File: src/rtl/exec_wb_sequencer_if.sv
// Bundles the sequencer's instruction, ALU, writeback, flag and debug signals.
// An instruction transfers on a rising edge where instr_valid && instr_ready are both high;
// the sequencer latches every field at that edge, so the fields may change afterwards.
interface exec_wb_sequencer_if #(
    parameter int DW   = 16,
    parameter int RA_W = 3
);
    logic            instr_valid;
    logic            instr_ready;
    logic [2:0]      instr_op;
    logic            instr_cmp;
    logic [RA_W-1:0] instr_rd;
    logic [RA_W-1:0] instr_ra;
    logic [RA_W-1:0] instr_rb;
    logic            instr_imm_en;
    logic [DW-1:0]   instr_imm;

    logic [DW-1:0]   alu_a;
    logic [DW-1:0]   alu_b;
    logic [2:0]      alu_op;
    logic            alu_en;
    logic            alu_setflag;
    logic [DW-1:0]   alu_r;
    logic            alu_z;
    logic            alu_n;

    logic            wb_valid;
    logic [RA_W-1:0] wb_rd;
    logic [DW-1:0]   wb_data;
    logic            flag_z;
    logic            flag_n;

    logic [RA_W-1:0] dbg_addr;
    logic [DW-1:0]   dbg_data;

    modport slave (
        input  instr_valid, instr_op, instr_cmp, instr_rd, instr_ra, instr_rb,
               instr_imm_en, instr_imm, alu_r, alu_z, alu_n, dbg_addr,
        output instr_ready, alu_a, alu_b, alu_op, alu_en, alu_setflag,
               wb_valid, wb_rd, wb_data, flag_z, flag_n, dbg_data
    );

    modport master (
        output instr_valid, instr_op, instr_cmp, instr_rd, instr_ra, instr_rb,
               instr_imm_en, instr_imm, alu_r, alu_z, alu_n, dbg_addr,
        input  instr_ready, alu_a, alu_b, alu_op, alu_en, alu_setflag,
               wb_valid, wb_rd, wb_data, flag_z, flag_n, dbg_data
    );
endinterface

File: src/rtl/exec_wb_sequencer.sv
// Four-cycle execute/writeback sequencer around a combinational ALU:
// IDLE (accept) -> OPRD (load operands) -> EXEC (ALU enabled, capture) -> WB (retire).
module exec_wb_sequencer #(
    parameter int DW   = 16,
    parameter int RA_W = 3
) (
    input  logic              clk,
    input  logic              rst,
    exec_wb_sequencer_if.slave bus,
    output logic [1:0]        o_state
);
    localparam int NREG = 2 ** RA_W;

    typedef enum logic [1:0] {
        S_IDLE = 2'd0,
        S_OPRD = 2'd1,
        S_EXEC = 2'd2,
        S_WB   = 2'd3
    } state_t;

    state_t          r_state;

    logic            r_cmp;
    logic [RA_W-1:0] r_rd;
    logic [RA_W-1:0] r_ra;
    logic [RA_W-1:0] r_rb;
    logic            r_imm_en;
    logic [DW-1:0]   r_imm;
    logic [2:0]      r_op;

    logic [DW-1:0]   r_alu_a;
    logic [DW-1:0]   r_alu_b;
    logic [2:0]      r_alu_op;

    logic [DW-1:0]   r_res;
    logic            r_res_z;
    logic            r_res_n;

    logic            r_wb_valid;
    logic [RA_W-1:0] r_wb_rd;
    logic            r_flag_z;
    logic            r_flag_n;

    logic [DW-1:0]   r_regs [NREG];

    logic [DW-1:0]   w_src_a;
    logic [DW-1:0]   w_src_b;
    logic            w_accept;

    // r0 is never written, but reads are forced to zero so it stays zero regardless.
    assign w_src_a  = (r_ra == '0) ? '0 : r_regs[r_ra];
    assign w_src_b  = r_imm_en ? r_imm : ((r_rb == '0) ? '0 : r_regs[r_rb]);
    assign w_accept = (r_state == S_IDLE) && bus.instr_valid;

    always_ff @(posedge clk) begin
        if (rst) begin
            r_state    <= S_IDLE;
            r_cmp      <= 1'b0;
            r_rd       <= '0;
            r_ra       <= '0;
            r_rb       <= '0;
            r_imm_en   <= 1'b0;
            r_imm      <= '0;
            r_op       <= '0;
            r_alu_a    <= '0;
            r_alu_b    <= '0;
            r_alu_op   <= '0;
            r_res      <= '0;
            r_res_z    <= 1'b0;
            r_res_n    <= 1'b0;
            r_wb_valid <= 1'b0;
            r_wb_rd    <= '0;
            r_flag_z   <= 1'b0;
            r_flag_n   <= 1'b0;
            for (int i = 0; i < NREG; i++) begin
                r_regs[i] <= '0;
            end
        end else begin
            case (r_state)
                S_IDLE: begin
                    if (w_accept) begin
                        r_cmp    <= bus.instr_cmp;
                        r_rd     <= bus.instr_rd;
                        r_ra     <= bus.instr_ra;
                        r_rb     <= bus.instr_rb;
                        r_imm_en <= bus.instr_imm_en;
                        r_imm    <= bus.instr_imm;
                        r_op     <= bus.instr_op;
                        r_state  <= S_OPRD;
                    end
                end
                S_OPRD: begin
                    r_alu_a  <= w_src_a;
                    r_alu_b  <= w_src_b;
                    r_alu_op <= r_op;
                    r_state  <= S_EXEC;
                end
                S_EXEC: begin
                    r_res      <= bus.alu_r;
                    r_res_z    <= bus.alu_z;
                    r_res_n    <= bus.alu_n;
                    r_wb_valid <= 1'b1;
                    r_wb_rd    <= r_cmp ? '0 : r_rd;
                    r_state    <= S_WB;
                end
                S_WB: begin
                    // Compares only touch the flags; ordinary ops only touch the register file.
                    if (r_cmp) begin
                        r_flag_z <= r_res_z;
                        r_flag_n <= r_res_n;
                    end else if (r_rd != '0) begin
                        r_regs[r_rd] <= r_res;
                    end
                    r_wb_valid <= 1'b0;
                    r_state    <= S_IDLE;
                end
                default: begin
                    r_state <= S_IDLE;
                end
            endcase
        end
    end

    assign bus.instr_ready = (r_state == S_IDLE);
    assign bus.alu_a       = r_alu_a;
    assign bus.alu_b       = r_alu_b;
    assign bus.alu_op      = r_alu_op;
    assign bus.alu_en      = (r_state == S_EXEC);
    assign bus.alu_setflag = (r_state == S_EXEC) && r_cmp;
    assign bus.wb_valid    = r_wb_valid;
    assign bus.wb_rd       = r_wb_rd;
    assign bus.wb_data     = r_res;
    assign bus.flag_z      = r_flag_z;
    assign bus.flag_n      = r_flag_n;
    assign bus.dbg_data    = (bus.dbg_addr == '0) ? '0 : r_regs[bus.dbg_addr];
    assign o_state         = r_state;
endmodule

File: src/flat_wrapper.sv
// flat-port wrapper written by rule: the top's interface ports become plain ports
module exec_wb_sequencer_flat 
#(
    parameter int DW   = 16,
    parameter int RA_W = 3
)
  (clk, rst, o_state, bus_instr_valid, bus_instr_op, bus_instr_cmp, bus_instr_rd, bus_instr_ra, bus_instr_rb, bus_instr_imm_en, bus_instr_imm, bus_alu_r, bus_alu_z, bus_alu_n, bus_dbg_addr, bus_instr_ready, bus_alu_a, bus_alu_b, bus_alu_op, bus_alu_en, bus_alu_setflag, bus_wb_valid, bus_wb_rd, bus_wb_data, bus_flag_z, bus_flag_n, bus_dbg_data);
  exec_wb_sequencer_if #(.DW(DW), .RA_W(RA_W)) bus_i ();
  input  logic clk;
  input  logic rst;
  output logic [1:0] o_state;
  input wire logic [$bits(bus_i.instr_valid)-1:0] bus_instr_valid;
  input wire logic [$bits(bus_i.instr_op)-1:0] bus_instr_op;
  input wire logic [$bits(bus_i.instr_cmp)-1:0] bus_instr_cmp;
  input wire logic [$bits(bus_i.instr_rd)-1:0] bus_instr_rd;
  input wire logic [$bits(bus_i.instr_ra)-1:0] bus_instr_ra;
  input wire logic [$bits(bus_i.instr_rb)-1:0] bus_instr_rb;
  input wire logic [$bits(bus_i.instr_imm_en)-1:0] bus_instr_imm_en;
  input wire logic [$bits(bus_i.instr_imm)-1:0] bus_instr_imm;
  input wire logic [$bits(bus_i.alu_r)-1:0] bus_alu_r;
  input wire logic [$bits(bus_i.alu_z)-1:0] bus_alu_z;
  input wire logic [$bits(bus_i.alu_n)-1:0] bus_alu_n;
  input wire logic [$bits(bus_i.dbg_addr)-1:0] bus_dbg_addr;
  output wire logic [$bits(bus_i.instr_ready)-1:0] bus_instr_ready;
  output wire logic [$bits(bus_i.alu_a)-1:0] bus_alu_a;
  output wire logic [$bits(bus_i.alu_b)-1:0] bus_alu_b;
  output wire logic [$bits(bus_i.alu_op)-1:0] bus_alu_op;
  output wire logic [$bits(bus_i.alu_en)-1:0] bus_alu_en;
  output wire logic [$bits(bus_i.alu_setflag)-1:0] bus_alu_setflag;
  output wire logic [$bits(bus_i.wb_valid)-1:0] bus_wb_valid;
  output wire logic [$bits(bus_i.wb_rd)-1:0] bus_wb_rd;
  output wire logic [$bits(bus_i.wb_data)-1:0] bus_wb_data;
  output wire logic [$bits(bus_i.flag_z)-1:0] bus_flag_z;
  output wire logic [$bits(bus_i.flag_n)-1:0] bus_flag_n;
  output wire logic [$bits(bus_i.dbg_data)-1:0] bus_dbg_data;
  assign bus_i.instr_valid = bus_instr_valid;
  assign bus_i.instr_op = bus_instr_op;
  assign bus_i.instr_cmp = bus_instr_cmp;
  assign bus_i.instr_rd = bus_instr_rd;
  assign bus_i.instr_ra = bus_instr_ra;
  assign bus_i.instr_rb = bus_instr_rb;
  assign bus_i.instr_imm_en = bus_instr_imm_en;
  assign bus_i.instr_imm = bus_instr_imm;
  assign bus_i.alu_r = bus_alu_r;
  assign bus_i.alu_z = bus_alu_z;
  assign bus_i.alu_n = bus_alu_n;
  assign bus_i.dbg_addr = bus_dbg_addr;
  assign bus_instr_ready = bus_i.instr_ready;
  assign bus_alu_a = bus_i.alu_a;
  assign bus_alu_b = bus_i.alu_b;
  assign bus_alu_op = bus_i.alu_op;
  assign bus_alu_en = bus_i.alu_en;
  assign bus_alu_setflag = bus_i.alu_setflag;
  assign bus_wb_valid = bus_i.wb_valid;
  assign bus_wb_rd = bus_i.wb_rd;
  assign bus_wb_data = bus_i.wb_data;
  assign bus_flag_z = bus_i.flag_z;
  assign bus_flag_n = bus_i.flag_n;
  assign bus_dbg_data = bus_i.dbg_data;
  exec_wb_sequencer #(.DW(DW), .RA_W(RA_W)) u_core (.clk(clk), .rst(rst), .bus(bus_i), .o_state(o_state));
endmodule
File: config.mk
export PLATFORM = ihp-sg13g2
export DESIGN_NAME = exec_wb_sequencer_flat
export DESIGN_NICKNAME = d
export VERILOG_FILES = /design/src/rtl/exec_wb_sequencer_if.sv /design/src/rtl/exec_wb_sequencer.sv /design/src/flat_wrapper.sv
export SDC_FILE = /design/constraint.sdc
export NUM_CORES = 1
export LEC_CHECK = 0
export ABC_AREA = 1
export BUFFER_PORTS_ARGS = -buffer_cell sg13g2_buf_2
export CAP_MARGIN = 10
export CORE_MARGIN = 20
export CORE_UTILIZATION = 30
export CTS_CLUSTER_DIAMETER = 80
export CTS_CLUSTER_SIZE = 4
export DETAILED_ROUTE_END_ITERATION = 10
export SYNTH_ARGS = -nofsm -noshare
export SYNTH_HDL_FRONTEND = slang
export SYNTH_SLANG_ARGS = --single-unit
File: constraint.sdc
create_clock -name clk -period 0.9 [get_ports clk]
set_input_delay 0.18 -clock clk [delete_from_list [all_inputs] [get_ports clk]]
set_output_delay 0.18 -clock clk [all_outputs]
set_load 0.05 [all_outputs]
==> flow_results.xml, run 1 <==
<?xml version="1.0" encoding="UTF-8"?>
<metrics>
  <group name="setup_path">
    <metric name="r2r_setup_slack" unit="ps">-300</metric>
    <metric name="startpoint_type" unit="">flop</metric>
    <metric name="worst_ep_required_time" unit="ps">720</metric>
    <metric name="endpoint_kind" unit="">primary output</metric>
    <metric name="critical_path_peak_fanout" unit="">4</metric>
    <metric name="criticalPathCategory" unit="">flop to primary output</metric>
    <metric name="worstPathArrival" unit="ps">1060</metric>
  </group>
  <group name="sta">
    <metric name="setup_repair_after_global_routing_missed_its_margin" unit="">true</metric>
    <metric name="number_of_max_fanout_violations_in_the_final_report" unit="">0</metric>
    <metric name="timing.clock.skew" unit="ps">9.19</metric>
    <metric name="min_period_over_period" unit="%">138</metric>
    <metric name="finalHoldViolations" unit="">0</metric>
    <metric name="tightest_slew" unit="ps">254</metric>
    <metric name="min_period" unit="ps">1240</metric>
    <metric name="setup_total_negative_slack" unit="ps">-46790</metric>
    <metric name="worst_setup_margin" unit="ps">-343</metric>
    <metric name="maxSlewViolCount" unit="">0</metric>
    <metric name="maximum_frequency_from_static_timing_analysis" unit="GHz">0.805</metric>
    <metric name="setup_violations" unit="">212</metric>
    <metric name="max_slew_margin" unit="%">89.9</metric>
  </group>
  <group name="hold_path">
    <metric name="hold_class" unit="">primary input to flop</metric>
  </group>
  <group name="cts">
    <metric name="hold_buffers" unit="">0</metric>
    <metric name="cts_inserted_buffers" unit="">63</metric>
    <metric name="cts_num_sinks" unit="">209</metric>
    <metric name="clkLatencyLatePin" unit="ps">330</metric>
    <metric name="cts-root-to-sink-buffers" unit="">3</metric>
    <metric name="cts_tree" unit="">done</metric>
    <metric name="cts.clk_slew.worst_paths" unit="ps">20</metric>
    <metric name="cts_htree_levels" unit="">3</metric>
    <metric name="clock-root-buffer" unit="">buf_8</metric>
  </group>
  <group name="floorplan">
    <metric name="die_height" unit="um">308</metric>
    <metric name="floorplan.die.width" unit="um">308</metric>
    <metric name="tap-cell-count" unit="">0</metric>
    <metric name="fp.dieArea" unit="mm^2">0.0948</metric>
    <metric name="core.rowCount" unit="">70</metric>
    <metric name="num_io_pins" unit="">132</metric>
    <metric name="floorplan.initialDensity" unit="%">30.4</metric>
    <metric name="floorplan.core_area" unit="mm^2">0.0707</metric>
  </group>
  <group name="placement">
    <metric name="port_buffers" unit="">131</metric>
    <metric name="pre_cts_slack" unit="ps">-470</metric>
    <metric name="placed_cell_area" unit="mm^2">0.0280</metric>
    <metric name="hpwlAfterDp" unit="um">51400</metric>
    <metric name="routabilityCongestion" unit="">0.525</metric>
  </group>
  <group name="global_routing">
    <metric name="globalRouteTotalUtil" unit="%">9.04</metric>
    <metric name="grt_pass1_vias" unit="">13300</metric>
    <metric name="grt_first_pass_wirelength" unit="um">98200</metric>
    <metric name="antenna_violations_before_repair" unit="">0</metric>
    <metric name="largest_net_degree_at_the_start_of_global_routing" unit="">9</metric>
    <metric name="global_route_congestion_overflow_total" unit="">0</metric>
  </group>
  <group name="status">
    <metric name="violations_in_the_final_reports" unit="">negative setup slack</metric>
    <metric name="result_of_the_run" unit="">finished with violations</metric>
  </group>
  <group name="job">
    <metric name="number_of_max_cap_violations" unit="">0</metric>
  </group>
  <group name="layout">
    <metric name="layout-drive-gt1-share" unit="%">35.1</metric>
    <metric name="nFillCells" unit="">3901</metric>
    <metric name="final_cell_area" unit="mm^2">0.0357</metric>
    <metric name="final_nets" unit="">2425</metric>
    <metric name="postLayoutCoreUtil" unit="%">50.4</metric>
    <metric name="n_antenna_cell" unit="">0</metric>
    <metric name="syn_to_final_growth" unit="%">65.6</metric>
  </group>
  <group name="yosys">
    <metric name="yosysUniqueCellTypes" unit="">21</metric>
    <metric name="yosys_register_bits" unit="">209</metric>
    <metric name="synthCells" unit="">1578</metric>
    <metric name="fraction_of_the_yosys_area_taken_by_sequential_cells" unit="%">47.5</metric>
    <metric name="synthesis.yosys.warnings" unit="">1</metric>
    <metric name="synthesis.area" unit="mm^2">0.0215</metric>
    <metric name="postSynthAreaPerCell" unit="um^2">13.7</metric>
  </group>
  <group name="route">
    <metric name="detail_route.wirelength" unit="um">67400</metric>
    <metric name="route.detailed.vias_per_inst" unit="">5.69</metric>
    <metric name="drt-initial-drc-count" unit="">1083</metric>
    <metric name="drc" unit="">0</metric>
    <metric name="avgRoutedWirePerCell" unit="um">28.3</metric>
    <metric name="first_pass_iters" unit="">5</metric>
    <metric name="drtAntennaViolNets" unit="">0</metric>
    <metric name="detailroute.via_count" unit="">13500</metric>
  </group>
  <group name="pwr">
    <metric name="power_frac_seq" unit="%">42.1</metric>
    <metric name="peakVddDrop" unit="mV">34.2</metric>
    <metric name="clock_power_share" unit="%">43.3</metric>
    <metric name="switching_share" unit="%">20.1</metric>
    <metric name="p_int" unit="mW">25.0</metric>
    <metric name="comb_power_share" unit="%">14.5</metric>
    <metric name="power.total" unit="mW">31.3</metric>
    <metric name="power_leakage" unit="nW">2550</metric>
    <metric name="net_switching_power_figure" unit="mW">6.28</metric>
    <metric name="power_density_over_the_cells" unit="mW/mm^2">878</metric>
  </group>
</metrics>
registers in the layout, summed over array words and instances (netlist names), 2 cells and up, named ones only:
register and flops:
u_core.bus.alu_a 16, u_core.r_ra 3, u_core.bus.alu_b 16, u_core.bus.wb_rd 3, u_core.r_op 3, u_core.bus.alu_op 3
u_core.o_state 2, u_core.bus.wb_data 16, u_core.r_rd 3, u_core.r_regs 112, u_core.r_rb 3, u_core.r_imm 16
cell usage after synthesis, drive strengths merged:
master    n  area (um^2)
nand2   464         3460
o21ai   231         2100
dfrbpq  209        10200
a21oi   185         1680
inv     137          760
nand3   119         1080
buf     114         1120
nor2b    65          590
a22oi    16          174
nand2b   16          145
nor2     16          142
nor3      3         27.2
and2      1         9.07
nand3b    1         12.7
tiehi     1         7.26
per-layer routing:
| metal | vias to the layer above | GRT usage [%] | routed length (um) |
|---|---|---|---|
| Metal3 | 636 | 14.0 | 28500 |
| Metal1 | 6731 | - | - |
| Metal4 | 15 | 0.786 | 4950 |
| Metal5 | - | 0 | 151 |
| Metal2 | 6154 | 22.3 | 33800 |
area by class of cell:
type	count	area, um^2	share of cell area [%]
flip-flops and latches	209	10300	29.0
multi-input cells	1117	10600	29.6
clock buffers	71	2800	7.84
inverters	137	933	2.61
tie cells	209	1520	4.25
clock inverters	4	27.2	0.0763
repair buffers	634	9510	26.6
worst paths after layout:
check,cells after the start,start,to
setup / recovery,4,u_core.r_regs[7][13]$_SDFFCE_PN0P_,bus_dbg_data[13]
hold / removal,3,bus_instr_imm[3],u_core.r_imm[3]$_SDFFE_PP0P_
setup reg to reg,9,u_core.o_state[0]$_SDFFE_PP0P_,u_core.r_rd[2]$_SDFFE_PP0P_
hold reg to reg,2,u_core.r_op[0]$_SDFFE_PP0P_,u_core.bus.alu_op[0]$_SDFFE_PP0P_
critical path, cell delays in order, from the launching register on:
cell	delay (ps)
dfrbpq_1	230
o21ai_1	130
a21oi_1	100
nand2b_2	160
buf_8	110
kinds of logic after synthesis:
family                 count (synthesis)  synth area share, %
other                                  1               0.0337
DFF                                  209                 47.5
AOI/OAI and AO/OA                    432                 18.3
and+or+nand+nor                      685                 25.4
buffers and inverters                251                 8.74
power groups by stage:
stage | logic [mW] | clock network, mW | registers (mW)
after CTS | 4.02 | 13.6 | 13.2
after global routing | 4.84 | 14.0 | 13.2
after global placement | 3.16 | 0 | 13.2
after detailed placement | 3.21 | 0 | 13.2
after floorplan | 1.55 | 0 | 13.5
final | 4.55 | 13.6 | 13.2
what timing repair did:
item | 4_1_cts | 5_1_grt
resized for setup | 362 | 301
pin swaps | 106 | 89
gates cloned | 0 | 0
setup endpoints to repair | 239 | 285
setup buffers | 99 | 28
cells in the final DEF (no fill, tap or decap):
cell,Yosys,final
a22oi_1,16,16
buf_1,47,268
dfrbpq_1,209,153
and2_1,1,1
buf_4,8,45
buf_16,0,95
inv_8,0,1
nor2b_2,0,7
nand2b_2,0,12
buf_2,50,111
inv_16,0,2
nand2b_1,16,4
inv_2,8,37
buf_8,9,186
nand3b_1,1,1
nor2b_1,65,58
o21ai_1,231,231
nor3_1,3,2
a21oi_2,0,94
dfrbpq_2,0,56
nand2_1,439,298
a21oi_1,185,91
nand2_2,25,166
nor3_2,0,1
inv_4,0,10
nand3_1,119,119
nor2_2,7,13
inv_1,129,91
nor2_1,9,3
tiehi,1,209
metrics by stage:
step | hold slack (ps) | instances
floorplan | 267 | 1786
CTS | 23.9 | 2370
detailed placement | 283 | 2222
global placement | 278 | 2221
finish | 48.8 | 2381
global route | 9.46 | 2381
No activity file was read; power rests on OpenSTA's default activity.
==> inputs of run 2 (changes only) <==
Settings changed: MAX_ROUTING_LAYER set to Metal4, TNS_END_PERCENT set to 50.
==> run 2 against run 1 <==
The flow still finishes with violations (negative setup slack). Cell count shrank 1.5%. Design area shrank 3.6%. Sequential cell count is the same. Sequential share of layout area grew 1.2 points. Largest cell class is now flip-flops and latches. Highest routed layer is now Metal4.
==> flow_results.xml, run 2 (synthesis gave the netlist of run 1 again) <==
<?xml version="1.0" encoding="UTF-8"?>
<metrics>
  <group name="sta">
    <metric name="timing.hold.ws" unit="ps">57.1</metric>
    <metric name="finalHoldViolations" unit="">0</metric>
    <metric name="max_slew_margin" unit="%">89.0</metric>
    <metric name="min_period" unit="ps">1220</metric>
    <metric name="timing.clock.skew" unit="ps">17.0</metric>
    <metric name="setup_violations" unit="">228</metric>
    <metric name="maxSlewViolCount" unit="">0</metric>
    <metric name="worst_setup_margin" unit="ps">-320</metric>
    <metric name="min_period_over_period" unit="%">136</metric>
    <metric name="setup_repair_after_global_routing_missed_its_margin" unit="">true</metric>
    <metric name="maximum_frequency_from_static_timing_analysis" unit="GHz">0.820</metric>
    <metric name="number_of_max_fanout_violations_in_the_final_report" unit="">0</metric>
    <metric name="tightest_slew" unit="ps">276</metric>
    <metric name="setup_total_negative_slack" unit="ps">-41280</metric>
  </group>
  <group name="route">
    <metric name="drc" unit="">0</metric>
    <metric name="detail_route.wirelength" unit="um">69000</metric>
    <metric name="drtAntennaViolNets" unit="">0</metric>
    <metric name="route.detailed.vias_per_inst" unit="">5.70</metric>
    <metric name="detailroute.via_count" unit="">13400</metric>
    <metric name="first_pass_iters" unit="">4</metric>
    <metric name="avgRoutedWirePerCell" unit="um">29.4</metric>
    <metric name="drt-initial-drc-count" unit="">950</metric>
  </group>
  <group name="global_routing">
    <metric name="grt_first_pass_wirelength" unit="um">99100</metric>
    <metric name="globalRouteTotalUtil" unit="%">12.7</metric>
    <metric name="grt_pass1_vias" unit="">13200</metric>
    <metric name="grt_use_metal2" unit="%">22.2</metric>
    <metric name="use_metal4" unit="%">0.944</metric>
    <metric name="grt.busiest_layer" unit="">Metal2</metric>
    <metric name="global_route_congestion_overflow_total" unit="">0</metric>
    <metric name="antenna_violations_before_repair" unit="">0</metric>
    <metric name="largest_net_degree_at_the_start_of_global_routing" unit="">9</metric>
    <metric name="global_route.usage.metal3" unit="%">14.4</metric>
  </group>
  <group name="floorplan">
    <metric name="tap-cell-count" unit="">0</metric>
    <metric name="die_height" unit="um">308</metric>
    <metric name="num_io_pins" unit="">132</metric>
    <metric name="floorplan.initialDensity" unit="%">30.4</metric>
    <metric name="fp.dieArea" unit="mm^2">0.0948</metric>
    <metric name="core.rowCount" unit="">70</metric>
    <metric name="floorplan.core_area" unit="mm^2">0.0707</metric>
    <metric name="floorplan.die.width" unit="um">308</metric>
  </group>
  <group name="setup_path">
    <metric name="critical_path_peak_fanout" unit="">3</metric>
    <metric name="timing.critical_path.cells" unit="">buf_8, buf_16, inv_8, nor2_2, inv_4, nor2_2, buf_8</metric>
    <metric name="r2r_setup_slack" unit="ps">-300</metric>
    <metric name="startpoint_type" unit="">flop</metric>
    <metric name="path_delay_family" unit="">buffers and inverters</metric>
    <metric name="critical_path.slowest_cell" unit="">dfrbpq_2</metric>
    <metric name="endpoint_kind" unit="">primary output</metric>
    <metric name="criticalPathCategory" unit="">flop to primary output</metric>
    <metric name="timing.critical_path.depth" unit="">7</metric>
    <metric name="timing.critical_path.slowest_cell_delay" unit="ps">190</metric>
    <metric name="worst_ep_required_time" unit="ps">720</metric>
    <metric name="r2r.worst_path.cells" unit="">14</metric>
    <metric name="worst-path-buf-inv" unit="">5</metric>
    <metric name="worstPathArrival" unit="ps">1040</metric>
  </group>
  <group name="placement">
    <metric name="port_buffers" unit="">131</metric>
    <metric name="placed_cells_incl_taps" unit="">2172</metric>
    <metric name="hpwlAfterDp" unit="um">52900</metric>
    <metric name="routabilityCongestion" unit="">0.654</metric>
  </group>
  <group name="cts">
    <metric name="cts-root-to-sink-buffers" unit="">3</metric>
    <metric name="cts_tree" unit="">done</metric>
    <metric name="clkLatencyLatePin" unit="ps">340</metric>
    <metric name="cts_num_sinks" unit="">209</metric>
    <metric name="clock-root-buffer" unit="">buf_8</metric>
    <metric name="cts_inserted_buffers" unit="">62</metric>
    <metric name="cts_htree_levels" unit="">3</metric>
    <metric name="hold_buffers" unit="">0</metric>
    <metric name="cts.clk_slew.worst_paths" unit="ps">20</metric>
  </group>
  <group name="layout">
    <metric name="fin_cells" unit="">2345</metric>
    <metric name="regMostFlops" unit="">u_core.r_regs</metric>
    <metric name="largest_register_ffs" unit="">112</metric>
    <metric name="postLayoutCoreUtil" unit="%">48.6</metric>
    <metric name="syn_to_final_growth" unit="%">59.7</metric>
    <metric name="layout-drive-gt1-share" unit="%">32.3</metric>
    <metric name="final_nets" unit="">2392</metric>
    <metric name="n_antenna_cell" unit="">0</metric>
    <metric name="final_common_cell" unit="">nand2_1</metric>
    <metric name="layout.cells.most_common_list" unit="">nand2_1 (378), buf_1 (250), o21ai_1 (231)</metric>
  </group>
  <group name="pwr">
    <metric name="power.total" unit="mW">30.9</metric>
    <metric name="power_leakage" unit="nW">2580</metric>
    <metric name="power_density_over_the_cells" unit="mW/mm^2">899</metric>
    <metric name="peakVddDrop" unit="mV">38.5</metric>
  </group>
  <group name="hold_path">
    <metric name="hold_class" unit="">primary input to flop</metric>
    <metric name="worstHoldPathCells" unit="">3</metric>
  </group>
  <group name="status">
    <metric name="result_of_the_run" unit="">finished with violations</metric>
    <metric name="violations_in_the_final_reports" unit="">negative setup slack</metric>
  </group>
  <group name="job">
    <metric name="number_of_max_cap_violations" unit="">0</metric>
  </group>
</metrics>
run 2: cell count changes in the layout (fill, tap and decap cells not counted), sizes merged:
cell | previous run | this run
buf | 705 | 671
inv | 141 | 139
run 2: repair_timing:
action,CTS,global route
setup endpoints to repair,238,277
setup buffers,86,30
pin swaps,66,42
resized for setup,321,224
run 2: layout make-up:
class                           instances  area [um^2]
Clock buffer                           69         2780
Inverter                              137          938
Tie cell                              209         1520
Fill cell                            4052        36300
Clock inverter                          2         12.7
Multi-Input combinational cell       1117        10300
Timing Repair Buffer                  602         8510
Sequential cell                       209        10400
run 2: through the flow:
step,setup slack (ps),cell area (um^2)
6_report,-320,34400
5_1_grt,-386,34400
4_1_cts,-352,32900
3_5_place_dp,-362,27800
3_3_place_gp,-322,27800
2_1_floorplan,-230,23400
run 2: path summary, 6_finish.rpt:
| path | start | end |
|---|---|---|
| worst max register to register | u_core.r_regs[3][15]$_SDFFCE_PN0P_ | u_core.r_regs[3][15]$_SDFFCE_PN0P_ |
| worst min register to register | u_core.r_res_n$_SDFFE_PP0P_ | u_core.bus.flag_n$_SDFFE_PP0P_ |
| worst max-delay path | u_core.o_state[1]$_SDFFE_PP0P_ | bus_alu_setflag |
| worst min-delay path | bus_instr_op[2] | u_core.r_op[2]$_SDFFE_PP0P_ |
run 2: per-layer routing:
layer | part of all wire, % | wire length (um)
Metal5 | 0 | 0
Metal4 | 7.7 | 5310
Metal3 | 43 | 29500
Metal2 | 49 | 34200
run 2: tightest hold or removal path, cell delays in order:
cell,delay (ps)
buf_2,60
o21ai_1,80
a21oi_1,30
run 2: power by group:
part	internal (mW)	switching, mW
clock network	9.73	3.80
logic	1.97	2.21
registers	13.0	0.188
total	24.7	6.20
==> inputs of run 3 (changes only) <==
Clock period 0.9 ns to 1.5 ns, I/O delays scaled along.
==> run 3 against run 2 <==
The run now ends clean. Core utilization shrank 9.3 points. Sequential share of layout area grew 6.6 points. Non-clock buffer count shrank 276. Hold slack gained 110 ps. Sequential power shrank 40%. Cell count shrank 12%. Critical path depth grew 2. Highest routed layer unchanged. Via count shrank 12%. First-iteration DRC count shrank 6.8%. Clock power shrank 41%. Global-route usage shrank 1.8 points. Design area shrank 19%.
==> flow_results.xml, run 3 (synthesis gave the netlist of run 1 again) <==
<?xml version="1.0" encoding="UTF-8"?>
<metrics>
  <group name="floorplan">
    <metric name="num_io_pins" unit="">132</metric>
    <metric name="core.rowCount" unit="">70</metric>
    <metric name="die_height" unit="um">308</metric>
    <metric name="fp.dieArea" unit="mm^2">0.0948</metric>
    <metric name="floorplan.initialDensity" unit="%">30.4</metric>
    <metric name="tap-cell-count" unit="">0</metric>
    <metric name="floorplan.core_area" unit="mm^2">0.0707</metric>
    <metric name="floorplan.die.width" unit="um">308</metric>
  </group>
  <group name="layout">
    <metric name="multi_input_comb_area" unit="mm^2">0.00946</metric>
    <metric name="final_common_cell" unit="">nand2_1</metric>
    <metric name="postLayoutCoreUtil" unit="%">39.3</metric>
    <metric name="syn_to_final_growth" unit="%">29.2</metric>
    <metric name="n_antenna_cell" unit="">0</metric>
    <metric name="layout-drive-gt1-share" unit="%">14.7</metric>
    <metric name="layout.cells.most_common_list" unit="">nand2_1 (439), o21ai_1 (231), dfrbpq_1 (209), tiehi (209), a21oi_1 (185)</metric>
    <metric name="layout.area.seq" unit="mm^2">0.0102</metric>
    <metric name="nFillCells" unit="">4507</metric>
    <metric name="fin_cells" unit="">2065</metric>
    <metric name="largest_register_ffs" unit="">112</metric>
    <metric name="final_nets" unit="">2116</metric>
    <metric name="regMostFlops" unit="">u_core.r_regs</metric>
  </group>
  <group name="global_routing">
    <metric name="antenna_violations_before_repair" unit="">0</metric>
    <metric name="globalRouteTotalUtil" unit="%">10.9</metric>
    <metric name="grt_pass1_vias" unit="">12000</metric>
    <metric name="largest_net_degree_at_the_start_of_global_routing" unit="">9</metric>
    <metric name="global_route_congestion_overflow_total" unit="">0</metric>
    <metric name="grt_first_pass_wirelength" unit="um">85800</metric>
  </group>
  <group name="sta">
    <metric name="setup_violations" unit="">0</metric>
    <metric name="number_of_max_fanout_violations_in_the_final_report" unit="">0</metric>
    <metric name="maxSlewViolCount" unit="">0</metric>
    <metric name="tightest_slew" unit="ps">342</metric>
    <metric name="min_period" unit="ps">1480</metric>
    <metric name="timing.hold.ws" unit="ps">165</metric>
    <metric name="timing.clock.skew" unit="ps">10.5</metric>
    <metric name="max_slew_margin" unit="%">86.4</metric>
    <metric name="finalHoldViolations" unit="">0</metric>
    <metric name="setup_repair_after_global_routing_missed_its_margin" unit="">true</metric>
    <metric name="maximum_frequency_from_static_timing_analysis" unit="GHz">0.678</metric>
    <metric name="worst_setup_margin" unit="ps">24.6</metric>
    <metric name="min_period_over_period" unit="%">98.4</metric>
  </group>
  <group name="pwr">
    <metric name="power.total" unit="mW">17.5</metric>
    <metric name="power_density_over_the_cells" unit="mW/mm^2">629</metric>
    <metric name="switching_share" unit="%">19.3</metric>
    <metric name="net_switching_power_figure" unit="mW">3.39</metric>
    <metric name="power_leakage" unit="nW">2830</metric>
    <metric name="power_frac_seq" unit="%">45.3</metric>
    <metric name="p_int" unit="mW">14.1</metric>
    <metric name="comb_power_share" unit="%">8.9</metric>
    <metric name="clock_power_share" unit="%">45.8</metric>
    <metric name="peakVddDrop" unit="mV">37.2</metric>
  </group>
  <group name="cts">
    <metric name="cts_inserted_buffers" unit="">62</metric>
    <metric name="cts.clk_slew.worst_paths" unit="ps">20</metric>
    <metric name="clkLatencyLatePin" unit="ps">330</metric>
    <metric name="cts_num_sinks" unit="">209</metric>
    <metric name="clock-root-buffer" unit="">buf_8</metric>
    <metric name="cts_tree" unit="">done</metric>
    <metric name="cts_htree_levels" unit="">3</metric>
    <metric name="hold_buffers" unit="">0</metric>
    <metric name="cts-root-to-sink-buffers" unit="">3</metric>
  </group>
  <group name="job">
    <metric name="number_of_max_cap_violations" unit="">0</metric>
  </group>
  <group name="placement">
    <metric name="placed_cells_incl_taps" unit="">1998</metric>
    <metric name="pre_cts_slack" unit="ps">6.81</metric>
    <metric name="routabilityCongestion" unit="">0.663</metric>
    <metric name="hpwlAfterDp" unit="um">47500</metric>
    <metric name="port_buffers" unit="">131</metric>
  </group>
  <group name="route">
    <metric name="drt-initial-drc-count" unit="">885</metric>
    <metric name="detailroute.via_count" unit="">11800</metric>
    <metric name="avgRoutedWirePerCell" unit="um">28.0</metric>
    <metric name="route.detailed.vias_per_inst" unit="">5.71</metric>
    <metric name="first_pass_iters" unit="">4</metric>
    <metric name="detail_route.wirelength" unit="um">57800</metric>
    <metric name="drtAntennaViolNets" unit="">0</metric>
    <metric name="drc" unit="">0</metric>
  </group>
  <group name="setup_path">
    <metric name="worst_ep_required_time" unit="ps">1200</metric>
    <metric name="critical_path_peak_fanout" unit="">8</metric>
    <metric name="worstPathArrival" unit="ps">1180</metric>
    <metric name="startpoint_type" unit="">primary input</metric>
    <metric name="endpoint_kind" unit="">primary output</metric>
    <metric name="criticalPathCategory" unit="">primary input to primary output</metric>
  </group>
  <group name="hold_path">
    <metric name="hold_class" unit="">primary input to flop</metric>
  </group>
  <group name="status">
    <metric name="result_of_the_run" unit="">finished, final reports clean</metric>
  </group>
</metrics>
run 3: cell count changes in the layout (fill, tap and decap cells not counted), sizes merged:
| cell | before | now |
|---|---|---|
| buf | 671 | 391 |
run 3: final timing paths:
| path | to | cells after the start | slack (ps) | from |
|---|---|---|---|---|
| max | bus_dbg_data[15] | 9 | 20 | bus_dbg_addr[2] |
| min | u_core.o_state[0]$_SDFFE_PP0P_ | 3 | 170 | bus_instr_valid |
| max reg2reg | u_core.r_regs[5][1]$_SDFFCE_PN0P_ | 6 | 150 | u_core.o_state[1]$_SDFFE_PP0P_ |
| min reg2reg | u_core.r_op[0]$_SDFFE_PP0P_ | 2 | 290 | u_core.r_op[0]$_SDFFE_PP0P_ |
run 3: final cells by class:
cell class / instances / share of cell area, %
clock inverter: 2 / 0.0456
clock buffer: 65 / 9.89
timing repair buffer: 326 / 11.1
sequential: 209 / 36.8
multi-input combinational: 1117 / 34.0
tie: 209 / 5.45
inverter: 137 / 2.74
run 3: power by group through the flow:
stage	clock [mW]	combinational (mW)	sequential, mW
finish	8.01	1.56	7.92
global route	8.29	1.72	7.94
CTS	8.07	1.54	7.93
detailed placement	0	1.53	7.98
global placement	0	1.50	7.98
floorplan	0	0.839	8.07
run 3: per-layer routing:
layer / up-vias / wire [um] / track usage, %
Metal4: 0 / 2920 / 0.542
Metal2: 5329 / 28700 / 18.7
Metal1: 6093 / - / -
Metal5: - / 0 / -
Metal3: 367 / 26100 / 12.9
run 3: per-stage QoR:
step | cell area [um^2] | setup TNS [ps]
after floorplan | 23100 | 0
after global placement | 24900 | 0
after detailed placement | 24900 | 0
after CTS | 27700 | 0
after global routing | 27800 | -159
final | 27800 | 0
run 3: what timing repair did:
item                                    in CTS  in global routing
resized for setup                            0                 30
endpoints found under the setup margin       0                 16
setup buffers                                0                  0
run 3: worst max-delay path, stage by stage:
cell      delay [ps]
buf_2             70
inv_2             40
nor2_1            80
buf_1            120
buf_8            100
a22oi_1           70
a21oi_1          100
nand2b_1         130
buf_2            170
